[src/rtl/ym3438_write_arbiter.sv]
// Round-robin write sequencer for the YM3438 host bus: address phase, data phase,
// then a fixed busy window before the next grant. All pin outputs are registered.
module ym3438_write_arbiter #(
   parameter int WR_LEN   = 4,
   parameter int HOLD_LEN = 2,
   parameter int BUSY_LEN = 192
) (
   input  logic       MCLK,
   input  logic       reset,
   input  logic       req0,
   input  logic       req1,
   input  logic       bank0,
   input  logic       bank1,
   input  logic [7:0] addr0,
   input  logic [7:0] addr1,
   input  logic [7:0] data0,
   input  logic [7:0] data1,
   output logic       ack0,
   output logic       ack1,
   output logic       bus_cs_n,
   output logic       bus_wr_n,
   output logic [1:0] bus_address,
   output logic [7:0] bus_data,
   output logic       active,
   output logic       last_grant
);

   localparam logic [15:0] WR_LOAD   = 16'(WR_LEN - 1);
   localparam logic [15:0] HOLD_LOAD = 16'(HOLD_LEN - 1);
   localparam logic [15:0] BUSY_LOAD = 16'(BUSY_LEN - 1);

   typedef enum logic [2:0] {IDLE, A_STB, A_HOLD, D_STB, D_HOLD, WAIT} state_t;

   state_t      state_q, state_d;
   logic [15:0] cnt_q, cnt_d;
   logic        bank_q;
   logic [7:0]  addr_q, data_q;
   logic        grant_valid, grant_idx;
   logic        nxt_bank;
   logic [7:0]  nxt_addr, nxt_data;
   logic        cs_d, wr_d;
   logic [1:0]  address_d;
   logic [7:0]  bus_data_d;

   always_comb begin
      state_d     = state_q;
      cnt_d       = cnt_q;
      grant_valid = 1'b0;
      grant_idx   = last_grant;
      case (state_q)
         IDLE: begin
            if (req0 && req1) begin
               grant_valid = 1'b1;
               grant_idx   = ~last_grant;
            end else if (req0 || req1) begin
               grant_valid = 1'b1;
               grant_idx   = req1;
            end
            if (grant_valid) begin
               state_d = A_STB;
               cnt_d   = WR_LOAD;
            end
         end
         A_STB:  if (cnt_q == 16'd0) begin state_d = A_HOLD; cnt_d = HOLD_LOAD; end
                 else cnt_d = cnt_q - 16'd1;
         A_HOLD: if (cnt_q == 16'd0) begin state_d = D_STB;  cnt_d = WR_LOAD;   end
                 else cnt_d = cnt_q - 16'd1;
         D_STB:  if (cnt_q == 16'd0) begin state_d = D_HOLD; cnt_d = HOLD_LOAD; end
                 else cnt_d = cnt_q - 16'd1;
         D_HOLD: if (cnt_q == 16'd0) begin state_d = WAIT;   cnt_d = BUSY_LOAD; end
                 else cnt_d = cnt_q - 16'd1;
         WAIT:   if (cnt_q == 16'd0) begin state_d = IDLE;   cnt_d = 16'd0;     end
                 else cnt_d = cnt_q - 16'd1;
         default: begin
            state_d = IDLE;
            cnt_d   = 16'd0;
         end
      endcase
   end

   // The bus registers are loaded from the next state, so on a grant they must
   // see the incoming fields rather than the not-yet-updated capture registers.
   always_comb begin
      nxt_bank   = grant_valid ? (grant_idx ? bank1 : bank0) : bank_q;
      nxt_addr   = grant_valid ? (grant_idx ? addr1 : addr0) : addr_q;
      nxt_data   = grant_valid ? (grant_idx ? data1 : data0) : data_q;
      cs_d       = 1'b1;
      wr_d       = 1'b1;
      address_d  = 2'b00;
      bus_data_d = 8'h00;
      case (state_d)
         A_STB:  begin cs_d = 1'b0; wr_d = 1'b0; address_d = {nxt_bank, 1'b0}; bus_data_d = nxt_addr; end
         A_HOLD: begin address_d = {nxt_bank, 1'b0}; bus_data_d = nxt_addr; end
         D_STB:  begin cs_d = 1'b0; wr_d = 1'b0; address_d = {nxt_bank, 1'b1}; bus_data_d = nxt_data; end
         D_HOLD: begin address_d = {nxt_bank, 1'b1}; bus_data_d = nxt_data; end
         default: begin
            address_d  = 2'b00;
            bus_data_d = 8'h00;
         end
      endcase
   end

   always_ff @(posedge MCLK) begin
      if (reset) begin
         state_q     <= IDLE;
         cnt_q       <= 16'd0;
         bank_q      <= 1'b0;
         addr_q      <= 8'h00;
         data_q      <= 8'h00;
         last_grant  <= 1'b1;
         ack0        <= 1'b0;
         ack1        <= 1'b0;
         bus_cs_n    <= 1'b1;
         bus_wr_n    <= 1'b1;
         bus_address <= 2'b00;
         bus_data    <= 8'h00;
      end else begin
         state_q     <= state_d;
         cnt_q       <= cnt_d;
         bank_q      <= nxt_bank;
         addr_q      <= nxt_addr;
         data_q      <= nxt_data;
         if (grant_valid) last_grant <= grant_idx;
         ack0        <= grant_valid && !grant_idx;
         ack1        <= grant_valid && grant_idx;
         bus_cs_n    <= cs_d;
         bus_wr_n    <= wr_d;
         bus_address <= address_d;
         bus_data    <= bus_data_d;
      end
   end

   assign active = (state_q != IDLE);

endmodule

[config.mk]
export PLATFORM = ihp-sg13g2
export DESIGN_NAME = ym3438_write_arbiter
export DESIGN_NICKNAME = d
export VERILOG_FILES = /design/src/rtl/ym3438_write_arbiter.sv
export SDC_FILE = /design/constraint.sdc
export NUM_CORES = 1
export LEC_CHECK = 0
export ABC_AREA = 1
export BUFFER_PORTS_ARGS = -buffer_cell sg13g2_buf_2
export CAP_MARGIN = 30
export CORE_AREA = 20 20 124 127
export DETAILED_ROUTE_END_ITERATION = 12
export DIE_AREA = 0 0 144 147
export GPL_TIMING_DRIVEN = 0
export PLACE_DENSITY = 0.69
export SYNTH_ARGS = -nofsm -noshare
export SYNTH_HDL_FRONTEND = slang
export SYNTH_SLANG_ARGS = --single-unit
[constraint.sdc]
create_clock -name MCLK -period 2 [get_ports MCLK]
set_input_delay 0.1 -clock MCLK [delete_from_list [all_inputs] [get_ports MCLK]]
set_output_delay 0.1 -clock MCLK [all_outputs]
set_load 0.005 [all_outputs]
* Word level (Yosys, flattened, before mapping)
Cells that the tools add are included.
** Word-level totals
- Register bits after elaboration :: 50
- Input port bits :: 38
- Logic and storage cells :: 64
** Cells by class
- Add/sub/neg operators :: 1
- Equal/unequal tests :: 10
- Muxes and demuxes :: 29
- Bitwise gates (word level) :: 1
- Reduce and logical (&&, ||, !) cells :: 12
** Operators with widths (number)
- 16-bit 2-to-1 mux :: 5
- 16-bit one-hot mux with 5 select lines :: 1
- 8-bit 2-to-1 mux :: 4
- 3-bit 2-to-1 mux :: 6
- 3-bit one-hot mux with 6 select lines :: 1
- 16-bit logical NOT :: 1
- 8-bit one-hot mux with 2 select lines :: 1
- 16-bit by 1-bit subtractor with 16-bit output, second input constant :: 1
- 3-bit by 2-bit == test with 1-bit output, second input constant :: 4
- 1-bit 2-to-1 mux :: 10
- 3-bit == test, second input constant :: 3
- 2-bit OR reduction :: 4
- 3-bit by 1-bit == test with 1-bit output, second input constant :: 2
- 2-bit one-hot mux with 2 select lines :: 1
- 1-bit logical AND :: 3
- 3-bit logical NOT :: 1
- 3-bit nonzero test :: 1
- 2-bit inequality test, second input constant :: 1
- 1-bit logical NOT :: 1
- 1-bit logical OR :: 1
- 1-bit NOT :: 1

* Logic depth before layout (Yosys ltp)
Gate-level depths: netlist of the first run.
- Depth in word-level cells :: 9
- Depth in mapped cells :: 17
- Depth with buffers taken out :: 16

* Worst setup path before layout of the first run
No wires, ideal clock.
- Path kind :: reg-to-reg
- Start point :: reg cnt_q[0]
- End point :: reg bus_address[1]
- Library setup time :: 0.124 ns
- Arrival :: 1.736 ns
- Data required time :: 1.876 ns
- Setup slack :: 0.140 ns
- Cell stages (with the launch flop) :: 17
- Path buffers :: 1
- Path through :: dfrbpq_1 -> nor2_2 -> nand3_1 -> nor3_2 -> nand3_1 -> nor3_2 -> nand3_1 -> nor3_2 -> nand3_1 -> buf_4 -> a21oi_2 -> nand2_2 -> nor2b_2 -> a21oi_1 -> nand2_2 -> nand2_2 -> nor2_1
** Between the ends
- Cells in the longest elaborated chain, start to end :: 6
** Ends and longest elaborated chain
- start: declaration :: RTL line 35 : logic [15:0] cnt_q, cnt_d;
- start signal: assignment :: RTL line 119 : cnt_q <= cnt_d;
- 16-bit logical NOT (*)
- 3-bit 2-to-1 mux, on equally long branches
- 3-bit one-hot mux with 6 select lines (*) :: RTL line 50 : case (state_q)
- 3-bit by 2-bit == test with 1-bit output (tied with other cells) :: RTL line 91 : case (state_d)
- 2-bit OR reduction (no line)
- 2-bit one-hot mux with 2 select lines (*) :: RTL line 91
- end signal: assignment :: RTL line 128 : bus_address <= address_d;
- end: declaration :: RTL line 22 : output logic [1:0] bus_address,
Mark *: on every way between the ends. The rest lies on a longest branch, timed or not.
A chain may end at the register's enable or synchronous reset.

* Worst setup path after layout of the first run
Ends and elaborated chain as after synthesis.

==> flow_summary.json, run 1 <==
{
  "crit_chain": "nor2_2, nand3_1, nor3_2, nand3_1, nor3_2, nand3_1, nor3_2, nand3_1, buf_4, buf_1, nand2_1, nand3_1, buf_2, a21oi_2, nand2_2, nand2_2, buf_8, nor2_2",
  "start_util_pct": 44.36,
  "grt_usage_pct": 7.259,
  "cts-buffers-inserted": 9,
  "fin_area_um2": 6613,
  "dr.first_iter.drc_count": 167,
  "cts_buffer_depth": 2,
  "rsz0062_at_grt": "yes",
  "cts.clk_slew.worst_paths_ns": 0.05,
  "antenna_found_initial": 0,
  "ys_seq_area_share_pct": 52.18,
  "grt_pass1_wl_mm": 17.32,
  "core_um2": 10580,
  "path_buf_inv": 4,
  "grt_overflow_total": 0,
  "drt_wl_total_mm": 11.00,
  "grt_pass1_vias": 2747,
  "path_delay_family": "simple AND/OR/NAND/NOR gates",
  "status": "complete, but fails checks",
  "peakVddDrop_mv": 15.57,
  "num_rows": 27,
  "vias_per_cell": 5.362,
  "cts_root_buffer": "buf_4",
  "violations": "negative setup slack",
  "synth.distinct_cells": 23,
  "post-route-util_pct": 62.50,
  "nets": 550,
  "area_growth_pct": 40.90,
  "vias": 2767,
  "die_area_um2": 21170,
  "ant_nets": 0,
  "fillers": 577,
  "slew-limit-headroom_pct": 90.32,
  "clock_sinks": 50,
  "p_per_area_nw_per_um2": 738.4,
  "firstDrtPassIters": 4,
  "num_io_pins": 54,
  "syn_avg_cell_area_um2": 15.44,
  "maxCapViolCount": 0,
  "hpwl_mm": 7.552,
  "worst_path_most_repeated_cell": "nand3_1",
  "synth_flop_cell": "dfrbpq_1",
  "path_class": "flop to flop",
  "leakage_nw": 280.9,
  "critPathRequiredTime_ns": 2.12,
  "slowest_stage": "dfrbpq_2",
  "io_buffers": 52,
  "drv_fanout": 0,
  "die_y_um": 147,
  "hold_ws_ns": 0.09514,
  "hold_viol_final": 0,
  "place_congestion": 0.5576,
  "taps": 0,
  "min_path_type": "primary input to flop",
  "period_minus_slack_ns": 2.129,
  "tightest_slew_ns": 0.2428,
  "critical_path.max_stage_delay_ns": 0.20,
  "holdPathStages": 3,
  "cp_data_arrival_time_ns": 2.25,
  "finalCritPeriodShare_pct": 106.4,
  "grt_max_degree": 9,
  "synth-seq-cells": 50,
  "end_kind": "flop",
  "final.setup.worst_slack_ns": -0.1287,
  "setup_viol": 12,
  "ys_warn_count": 1,
  "h-tree-depth": 3,
  "critical_path.max_fanout": 8,
  "clock.fmax_mhz": 469.8,
  "synthCells": 304,
  "diodes": 0,
  "p_total_mw": 4.883,
  "clk_latency_ns": 0.24,
  "wl_per_cell_um": 21.31,
  "rr_worst_depth": 18,
  "drv_slew": 0,
  "crit_path_start_kind": "flop",
  "cts_tree": "built",
  "netlist_area_um2": 4694,
  "drc_errors": 0,
  "detailed_place.area_um2": 5623,
  "cp.depth": 18,
  "finClkSkew_ns": 0.005081,
  "drive_gt1_share_pct": 24.22,
  "dieWidth_um": 144
}
## area by class of cell
class | count | area [um2] | share of cell area, %
sequential | 50 | 2453 | 37.09
multi-input combinational | 217 | 2097 | 31.71
timing repair buffer | 149 | 1292 | 19.53
tie | 50 | 362.9 | 5.487
inverter | 23 | 132.5 | 2.003
clock buffer | 9 | 130.6 | 1.975
buffer | 12 | 112.5 | 1.701
clock inverter | 6 | 32.66 | 0.4938
## where the power goes
group / internal [mW] / switching [mW]
sequential: 1.75 / 0.0928
combinational: 1.29 / 1.34
clock: 0.175 / 0.228
## kinds of logic after synthesis
logic type / synth area share, %
xor+xnor: 0.9277
compound gates: 15.15
buf+inv: 5.064
flops: 52.18
other cells: 0.1546
simple gates: 26.52
## layer usage
layer   wire length [um]  part of all wire [%]  vias to the layer above  track usage [%]
Metal1                 -                     -                     1436                -
Metal2              5809                    53                     1248            19.46
Metal3              4675                    43                       83            10.66
Metal4               511                   4.6                        0           0.1328
Metal5                 0                     0                        -                0
## sequential cells by signal, summed over array words and instances, names as in the netlist
| signal | flops |
|---|---|
| data_q | 8 |
| ack0 | 1 |
| bus_wr_n | 1 |
| ack1 | 1 |
| addr_q | 8 |
| bus_address | 2 |
| state_q | 3 |
| cnt_q | 16 |
| bus_data | 8 |
| bank_q | 1 |
| last_grant | 1 |
## placed cells by master (no fill, tap or decap)
| master | n |
|---|---|
| buf_1 | 87 |
| nor3_1 | 5 |
| nand2b_1 | 7 |
| nor2b_1 | 21 |
| nand2_1 | 24 |
| o21ai_1 | 12 |
| buf_2 | 64 |
| dfrbpq_1 | 48 |
| inv_4 | 1 |
| nor2_1 | 33 |
| a21oi_2 | 3 |
| nor3_2 | 6 |
| nand3_1 | 16 |
| inv_1 | 27 |
| nor2b_2 | 1 |
| buf_8 | 5 |
| and2_1 | 4 |
| inv_2 | 1 |
| dlygate4sd3_1 | 1 |
| buf_4 | 13 |
| dfrbpq_2 | 2 |
| nand4_1 | 1 |
| nand2_2 | 13 |
| a221oi_1 | 18 |
| tiehi | 50 |
| a21oi_1 | 34 |
| nor2_2 | 16 |
| xnor2_1 | 3 |
## Yosys cell counts, types with 6 or more instances
| master | instances | share of area [%] |
|---|---|---|
| a21oi_1 | 36 | 7.0 |
| a221oi_1 | 18 | 5.6 |
| buf_1 | 9 | 1.4 |
| dfrbpq_1 | 50 | 52 |
| inv_1 | 23 | 2.7 |
| nand2_1 | 33 | 5.1 |
| nand2b_1 | 7 | 1.4 |
| nand3_1 | 16 | 3.1 |
| nor2_1 | 48 | 7.4 |
| nor2b_1 | 21 | 4.1 |
| nor3_2 | 6 | 2.1 |
| o21ai_1 | 12 | 2.3 |
## worst paths after layout
kind                                            start                         to  slack [ns]
worst max-delay path            cnt_q[0]$_SDFFE_PP0P_  bus_address[1]$_SDFF_PP0_       -0.13
worst min-delay path                         data0[1]       data_q[1]$_SDFF_PP0_         0.1
worst max register to register  cnt_q[0]$_SDFFE_PP0P_  bus_address[1]$_SDFF_PP0_       -0.13
worst min register to register  cnt_q[3]$_SDFFE_PP0P_      cnt_q[3]$_SDFFE_PP0P_        0.31
## through the flow
stage / worst slack [ns] / setup TNS (ns) / cells
after global routing: -0.3455 / -3.341 / 516
after global placement: -0.2286 / -1.962 / 405
after floorplan: 0.1395 / 0 / 353
after CTS: -0.07632 / -0.6751 / 515
after detailed placement: -0.4984 / -5.526 / 419
final: -0.1287 / -1.136 / 516
## worst min-delay path: cells and delay by family
kind,cells,cell delay [ns]
AO/OA/AOI/OAI,1,0.07
buffers and inverters,1,0.05
AND/OR/NAND/NOR,1,0.05
## what timing repair did
action,4_1_cts,5_1_grt
hold buffers,1,0
pin swaps,21,24
setup endpoints to repair,33,37
hold endpoints to repair,1,0
resized for setup,30,32
setup buffers,100,30
(Power assumes the default switching activity.)
==> inputs of run 2 (changes only) <==
--- a/config.mk
+++ b/config.mk
@@ -5,12 +5,11 @@
 export SDC_FILE = /design/constraint.sdc
 export NUM_CORES = 1
 export LEC_CHECK = 0
-export ABC_AREA = 1
 export BUFFER_PORTS_ARGS = -buffer_cell sg13g2_buf_2
 export CAP_MARGIN = 30
-export CORE_AREA = 20 20 124 127
+export CORE_AREA = 20 20 125 128
 export DETAILED_ROUTE_END_ITERATION = 12
-export DIE_AREA = 0 0 144 147
+export DIE_AREA = 0 0 145 148
 export GPL_TIMING_DRIVEN = 0
 export PLACE_DENSITY = 0.69
 export SYNTH_ARGS = -nofsm -noshare
==> run 2 against run 1 <==
- the flow now finishes without violations
- register-to-register slack better by 0.41 ns
- area after synthesis rose by 3.1%
- via count fell by 9.4%
- sequential cell count unchanged
- cell area is 9.4% lower
- worst setup slack better by 0.41 ns
- critical path type unchanged
==> flow_summary.json, run 2 <==
{
  "status": "finished, final reports clean",
  "setup_viol": 0,
  "wl_per_cell_um": 23.06,
  "drt_wl_total_mm": 10.19,
  "io_buffers": 53,
  "synth_flop_cell": "dfrbpq_1",
  "final_common_cell": "buf_2",
  "power_frac_comb_pct": 40.6,
  "synth_area_leaders": "dfrbpq_1 51%, o21ai_1 7.5%, a21oi_1 4.9%",
  "drv_slew": 0,
  "slew-limit-headroom_pct": 81.48,
  "switching_share_pct": 32.13,
  "yosysMostFrequentCell": "dfrbpq_1",
  "dr.first_iter.drc_count": 134,
  "ant_nets": 0,
  "slowest_stage": "or4_1",
  "peakVddDrop_mv": 6.032,
  "grt_pass1_wl_mm": 16.23,
  "finClkSkew_ns": 0.009438,
  "area_growth_pct": 23.82,
  "intPower_mw": 2.583,
  "detailed_place.area_um2": 5826,
  "cts_setup_buffers": 0,
  "rr_worst_depth": 9,
  "fin_cells": 442,
  "netlist_area_um2": 4837,
  "hold_viol_final": 0,
  "cts.clk_slew.worst_paths_ns": 0.05,
  "diodes": 0,
  "drive_gt1_share_pct": 16.06,
  "min_path_type": "primary input to flop",
  "tightest_slew_ns": 0.4645,
  "hold_ws_ns": 0.07550,
  "fin_area_um2": 5989,
  "clock.fmax_mhz": 580.2,
  "die_y_um": 148,
  "start_util_pct": 45.29,
  "yosysTopAreaCell": "dfrbpq_1",
  "ys_seq_area_share_pct": 50.64,
  "h-tree-depth": 3,
  "firstDrtPassIters": 4,
  "clk_latency_ns": 0.23,
  "synthCells": 304,
  "leakage_nw": 315.3,
  "num_io_pins": 54,
  "grt_usage_pct": 6.652,
  "taps": 0,
  "path_class": "flop to flop",
  "place_congestion": 0.5489,
  "critical_path.max_stage_delay_ns": 0.31,
  "dieWidth_um": 145,
  "drc_errors": 0,
  "setup_tns_ns": 0,
  "core_um2": 10680,
  "path_delay_family": "buffers and inverters",
  "drv_fanout": 0,
  "critPathRequiredTime_ns": 2.09,
  "hpwl_mm": 8.172,
  "final.setup.worst_slack_ns": 0.2764,
  "cts_buffer_depth": 2,
  "worst_path_most_repeated_cell": "buf_1",
  "top_register": "cnt_q",
  "crit_chain": "or4_1, nor4_2, buf_4, buf_1, a21o_1, a22oi_1, buf_2, buf_1, o21ai_1",
  "place_inst": 427,
  "cts_hold_buf": 0,
  "end_kind": "flop",
  "pre_cts_ws_ns": 0.2842,
  "synth-seq-cells": 50,
  "crit_path_start_kind": "flop",
  "holdPathStages": 3,
  "die_area_um2": 21460,
  "antenna_found_initial": 0,
  "maxCapViolCount": 0,
  "post-route-util_pct": 56.08,
  "path_buf_inv": 4,
  "clock_sinks": 50,
  "rsz0062_at_grt": "no",
  "critical_path.max_fanout": 8,
  "ys_warn_count": 1,
  "largest_register_ffs": 16,
  "finalCritPeriodShare_pct": 86.18,
  "vias_per_cell": 5.672,
  "clockPowerShare_pct": 10.6,
  "grt_max_degree": 9,
  "p_sw_mw": 1.223,
  "p_per_area_nw_per_um2": 635.4,
  "num_rows": 27,
  "layout_common_cells": "59 x buf_2, 50 x dfrbpq_1, 50 x tiehi",
  "grt_pass1_vias": 2603,
  "cp.depth": 9,
  "yosysTopAreaCellShare_pct": 50.64,
  "cts_root_buffer": "buf_4",
  "cts-buffers-inserted": 9,
  "synth.distinct_cells": 30,
  "vias": 2507,
  "ys_top_cells_by_count": "50 x dfrbpq_1, 40 x o21ai_1, 26 x a21oi_1, 23 x nand2_1",
  "cts_tree": "built",
  "p_total_mw": 3.806,
  "cp_data_arrival_time_ns": 1.82,
  "cts.repair.resized": 0,
  "nets": 476,
  "grt_overflow_total": 0,
  "period_minus_slack_ns": 1.724,
  "power.share.sequential_pct": 48.7,
  "syn_avg_cell_area_um2": 15.91
}
-- run 2: cell count changes in the layout (fill, tap and decap cells not counted), moves of 13 or more --
cell	delta
a21o_1	+13
nand2_2	-13
nor2_2	-16
nand4_1	+16
o21ai_1	+28
nor2_1	-23
a221oi_1	-14
buf_1	-49
-- run 2: worst paths after layout --
path	end	slack, ns	startpoint
setup reg to reg	bus_data[2]$_SDFF_PP0_	0.28	cnt_q[0]$_SDFFE_PP0P_
setup / recovery	bus_data[2]$_SDFF_PP0_	0.28	cnt_q[0]$_SDFFE_PP0P_
hold / removal	bank_q$_SDFF_PP0_	0.08	bank0
hold reg to reg	cnt_q[15]$_SDFFE_PP0P_	0.31	cnt_q[15]$_SDFFE_PP0P_
-- run 2: per-layer routing --
metal,GRT usage [%],wire (um),vias to the layer above
Metal1,-,-,1338
Metal2,16.86,5428,1126
Metal3,10.56,4532,41
Metal4,0,207,2
Metal5,0,24,-
-- run 2: layout make-up --
| class | count | area, um2 |
|---|---|---|
| plain buffers | 24 | 192.3 |
| clock buffers | 9 | 130.6 |
| clock inverters | 6 | 32.66 |
| fillers | 619 | 4690 |
| inverters | 15 | 81.65 |
| multi-input cells | 214 | 2107 |
| flip-flops and latches | 50 | 2449 |
| tie cells | 50 | 362.9 |
| repair buffers | 74 | 633.2 |
-- run 2: kinds of logic (layout without fill, tap and decap cells) --
group           Yosys count  after routing  synth area share, %
mux                       2              2               0.7502
simple gates            116            116                22.66
other cells               1             50               0.1500
buf+inv                  39            128                5.664
compound gates           93             93                19.24
flops                    50             50                50.64
xor+xnor                  3              3               0.9003
-- run 2: power groups by stage --
| stage | sequential, mW | clock [mW] | combinational [mW] |
|---|---|---|---|
| 2_1_floorplan | 1.85 | 0 | 1.09 |
| 3_3_place_gp | 1.86 | 0 | 1.45 |
| 3_5_place_dp | 1.88 | 0 | 1.54 |
| 4_1_cts | 1.85 | 0.421 | 1.55 |
| 5_1_grt | 1.88 | 0.451 | 1.72 |
| 6_report | 1.85 | 0.405 | 1.55 |
-- run 2: tightest hold or removal path: stages --
cell,delay (ns)
buf_2,0.06
nand2_1,0.03
a21oi_1,0.07
==> inputs of run 3 (changes only) <==
--- a/config.mk
+++ b/config.mk
@@ -5,13 +5,13 @@
 export SDC_FILE = /design/constraint.sdc
 export NUM_CORES = 1
 export LEC_CHECK = 0
-export BUFFER_PORTS_ARGS = -buffer_cell sg13g2_buf_2
 export CAP_MARGIN = 30
 export CORE_AREA = 20 20 125 128
 export DETAILED_ROUTE_END_ITERATION = 12
 export DIE_AREA = 0 0 145 148
+export DONT_BUFFER_PORTS = 1
 export GPL_TIMING_DRIVEN = 0
-export PLACE_DENSITY = 0.69
+export PLACE_DENSITY = 0.63
 export SYNTH_ARGS = -nofsm -noshare
 export SYNTH_HDL_FRONTEND = slang
 export SYNTH_SLANG_ARGS = --single-unit
==> run 3 against run 2 <==
- maximum frequency is 2.0% lower
- sequential cell count stayed put
- cell count is 12% lower
- die area stayed put
- combinational power is 6% lower
- hold slack better by 0.0014 ns
- first-iteration DRC count is 3.0% lower
- clock power hardly changed
- non-clock buffer count is 51 lower
- via count is 7.1% lower
- critical path type unchanged
- critical endpoint is now bus_data[6]$_SDFF_PP0_
- largest power group unchanged
==> flow_summary.json, run 3 (same netlist as run 2, synthesis figures left out) <==
{
  "ant_nets": 0,
  "worst_r2r_endpoint": "bus_data[6]$_SDFF_PP0_",
  "crit_chain": "or4_1, nor4_2, buf_4, buf_1, a21o_1, a22oi_1, buf_2, buf_1, o21ai_1",
  "clk_latency_ns": 0.24,
  "fin_area_um2": 5541,
  "wl_per_cell_um": 25.51,
  "wl_metal4_um": 178,
  "path_class": "flop to flop",
  "place_inst": 374,
  "io_buffers": 0,
  "setup_tns_ns": 0,
  "post-route-util_pct": 51.89,
  "min_to": "bank_q$_SDFF_PP0_",
  "num_rows": 27,
  "hold_ws_ns": 0.07686,
  "clock.fmax_mhz": 568.6,
  "status": "finished, final reports clean",
  "path_delay_family": "buffers and inverters",
  "holdPathStages": 2,
  "critical_path.max_stage_delay_ns": 0.31,
  "min_path_type": "primary input to flop",
  "drt-metal2-wl_mm": 5.096,
  "layout_common_cells": "50 x dfrbpq_1, 50 x tiehi, 40 x o21ai_1",
  "finalCritPeriodShare_pct": 87.93,
  "start_util_pct": 45.29,
  "dieWidth_um": 145,
  "taps": 0,
  "grt_max_degree": 9,
  "hpwl_mm": 7.686,
  "cts.repair.resized": 0,
  "worst_path_most_repeated_cell": "buf_1",
  "finClkSkew_ns": 0.009681,
  "fin_cells": 391,
  "path_buf_inv": 4,
  "rsz0062_at_grt": "no",
  "p_per_area_nw_per_um2": 672.7,
  "leakage_nw": 337.1,
  "slowest_stage": "or4_1",
  "cts_setup_buffers": 0,
  "rr_worst_depth": 9,
  "maxCapViolCount": 0,
  "grt_overflow_total": 0,
  "drv_fanout": 0,
  "crit_path_start_kind": "flop",
  "place_congestion": 0.5365,
  "pre_cts_ws_ns": 0.2415,
  "cts_root_buffer": "buf_4",
  "critical_path.max_fanout": 8,
  "hold_viol_final": 0,
  "vias": 2329,
  "cts_buffer_depth": 2,
  "firstDrtPassIters": 4,
  "grt_pass1_wl_mm": 15.47,
  "critPathRequiredTime_ns": 2.09,
  "diodes": 0,
  "cp_data_arrival_time_ns": 1.85,
  "final.setup.worst_slack_ns": 0.2413,
  "largest_register_ffs": 16,
  "drive_gt1_share_pct": 4.604,
  "drc_errors": 0,
  "cts_hold_buf": 1,
  "clock_sinks": 50,
  "vias_per_cell": 5.957,
  "grt_usage_pct": 6.540,
  "cp-startpoint": "cnt_q[0]$_SDFFE_PP0P_",
  "cts_tree": "built",
  "antenna_found_initial": 0,
  "peakVddDrop_mv": 6.380,
  "period_minus_slack_ns": 1.759,
  "h-tree-depth": 3,
  "drt_wl_total_mm": 9.973,
  "detailed_place.area_um2": 5345,
  "core_um2": 10680,
  "p_total_mw": 3.728,
  "top_register": "cnt_q",
  "cts.clk_slew.worst_paths_ns": 0.05,
  "grt_pass1_vias": 2421,
  "tightest_slew_ns": 0.4935,
  "area_growth_pct": 14.55,
  "rr_startpoint": "cnt_q[0]$_SDFFE_PP0P_",
  "r2r_setup_slack_ns": 0.24,
  "slew-limit-headroom_pct": 80.32,
  "cts-buffers-inserted": 9,
  "die_area_um2": 21460,
  "end_kind": "flop",
  "dr.first_iter.drc_count": 130,
  "num_io_pins": 54,
  "metal3_length_mm": 4.693,
  "drv_slew": 0,
  "setup_viol": 0,
  "die_y_um": 148,
  "hp-start": "bank1",
  "nets": 425
}
==> run 3: cell types whose count changed in the layout (fill, tap and decap cells not counted) <==
cell,delta
buf_2,-53
dlygate4sd3_1,+2
==> run 3: worst max-delay path by stage <==
stage,to,depth (start not counted)
3_3_place_gp,bus_data[6]$_SDFF_PP0_,8
3_5_place_dp,bus_data[6]$_SDFF_PP0_,9
2_1_floorplan,state_q[2]$_SDFF_PP0_,6
4_1_cts,bus_data[6]$_SDFF_PP0_,9
6_report,bus_data[6]$_SDFF_PP0_,9
5_1_grt,bus_data[6]$_SDFF_PP0_,9
==> run 3: cell type report <==
cell class | instances | area (um2)
clock buffer | 9 | 130.6
tie | 50 | 362.9
buffer | 24 | 192.3
clock inverter | 6 | 32.66
timing repair buffer | 23 | 185.1
multi-input combinational | 214 | 2107
inverter | 15 | 81.65
sequential | 50 | 2449
fill | 640 | 5138
==> run 3: power by group <==
part           total (mW)  switching, mW  internal [mW]
combinational        1.46          0.869          0.588
sequential           1.87          0.112           1.75
clock               0.404          0.229          0.175
==> run 3: per-layer routing <==
metal | global-route usage [%] | part of all wire, % | vias to the layer above
Metal4 | 0 | 1.8 | 2
Metal1 | - | - | 1232
Metal5 | 0 | 0.050 | -
Metal3 | 10.76 | 47 | 47
Metal2 | 16.07 | 51 | 1048
==> run 3: worst register-to-register path: cells and delay by family, from the launching register on <==
kind	cells	stage delay, ns
DFF	1	0.25
AOI/OAI and AO/OA	3	0.37
buffers and inverters	4	0.55
and+or+nand+nor	2	0.45
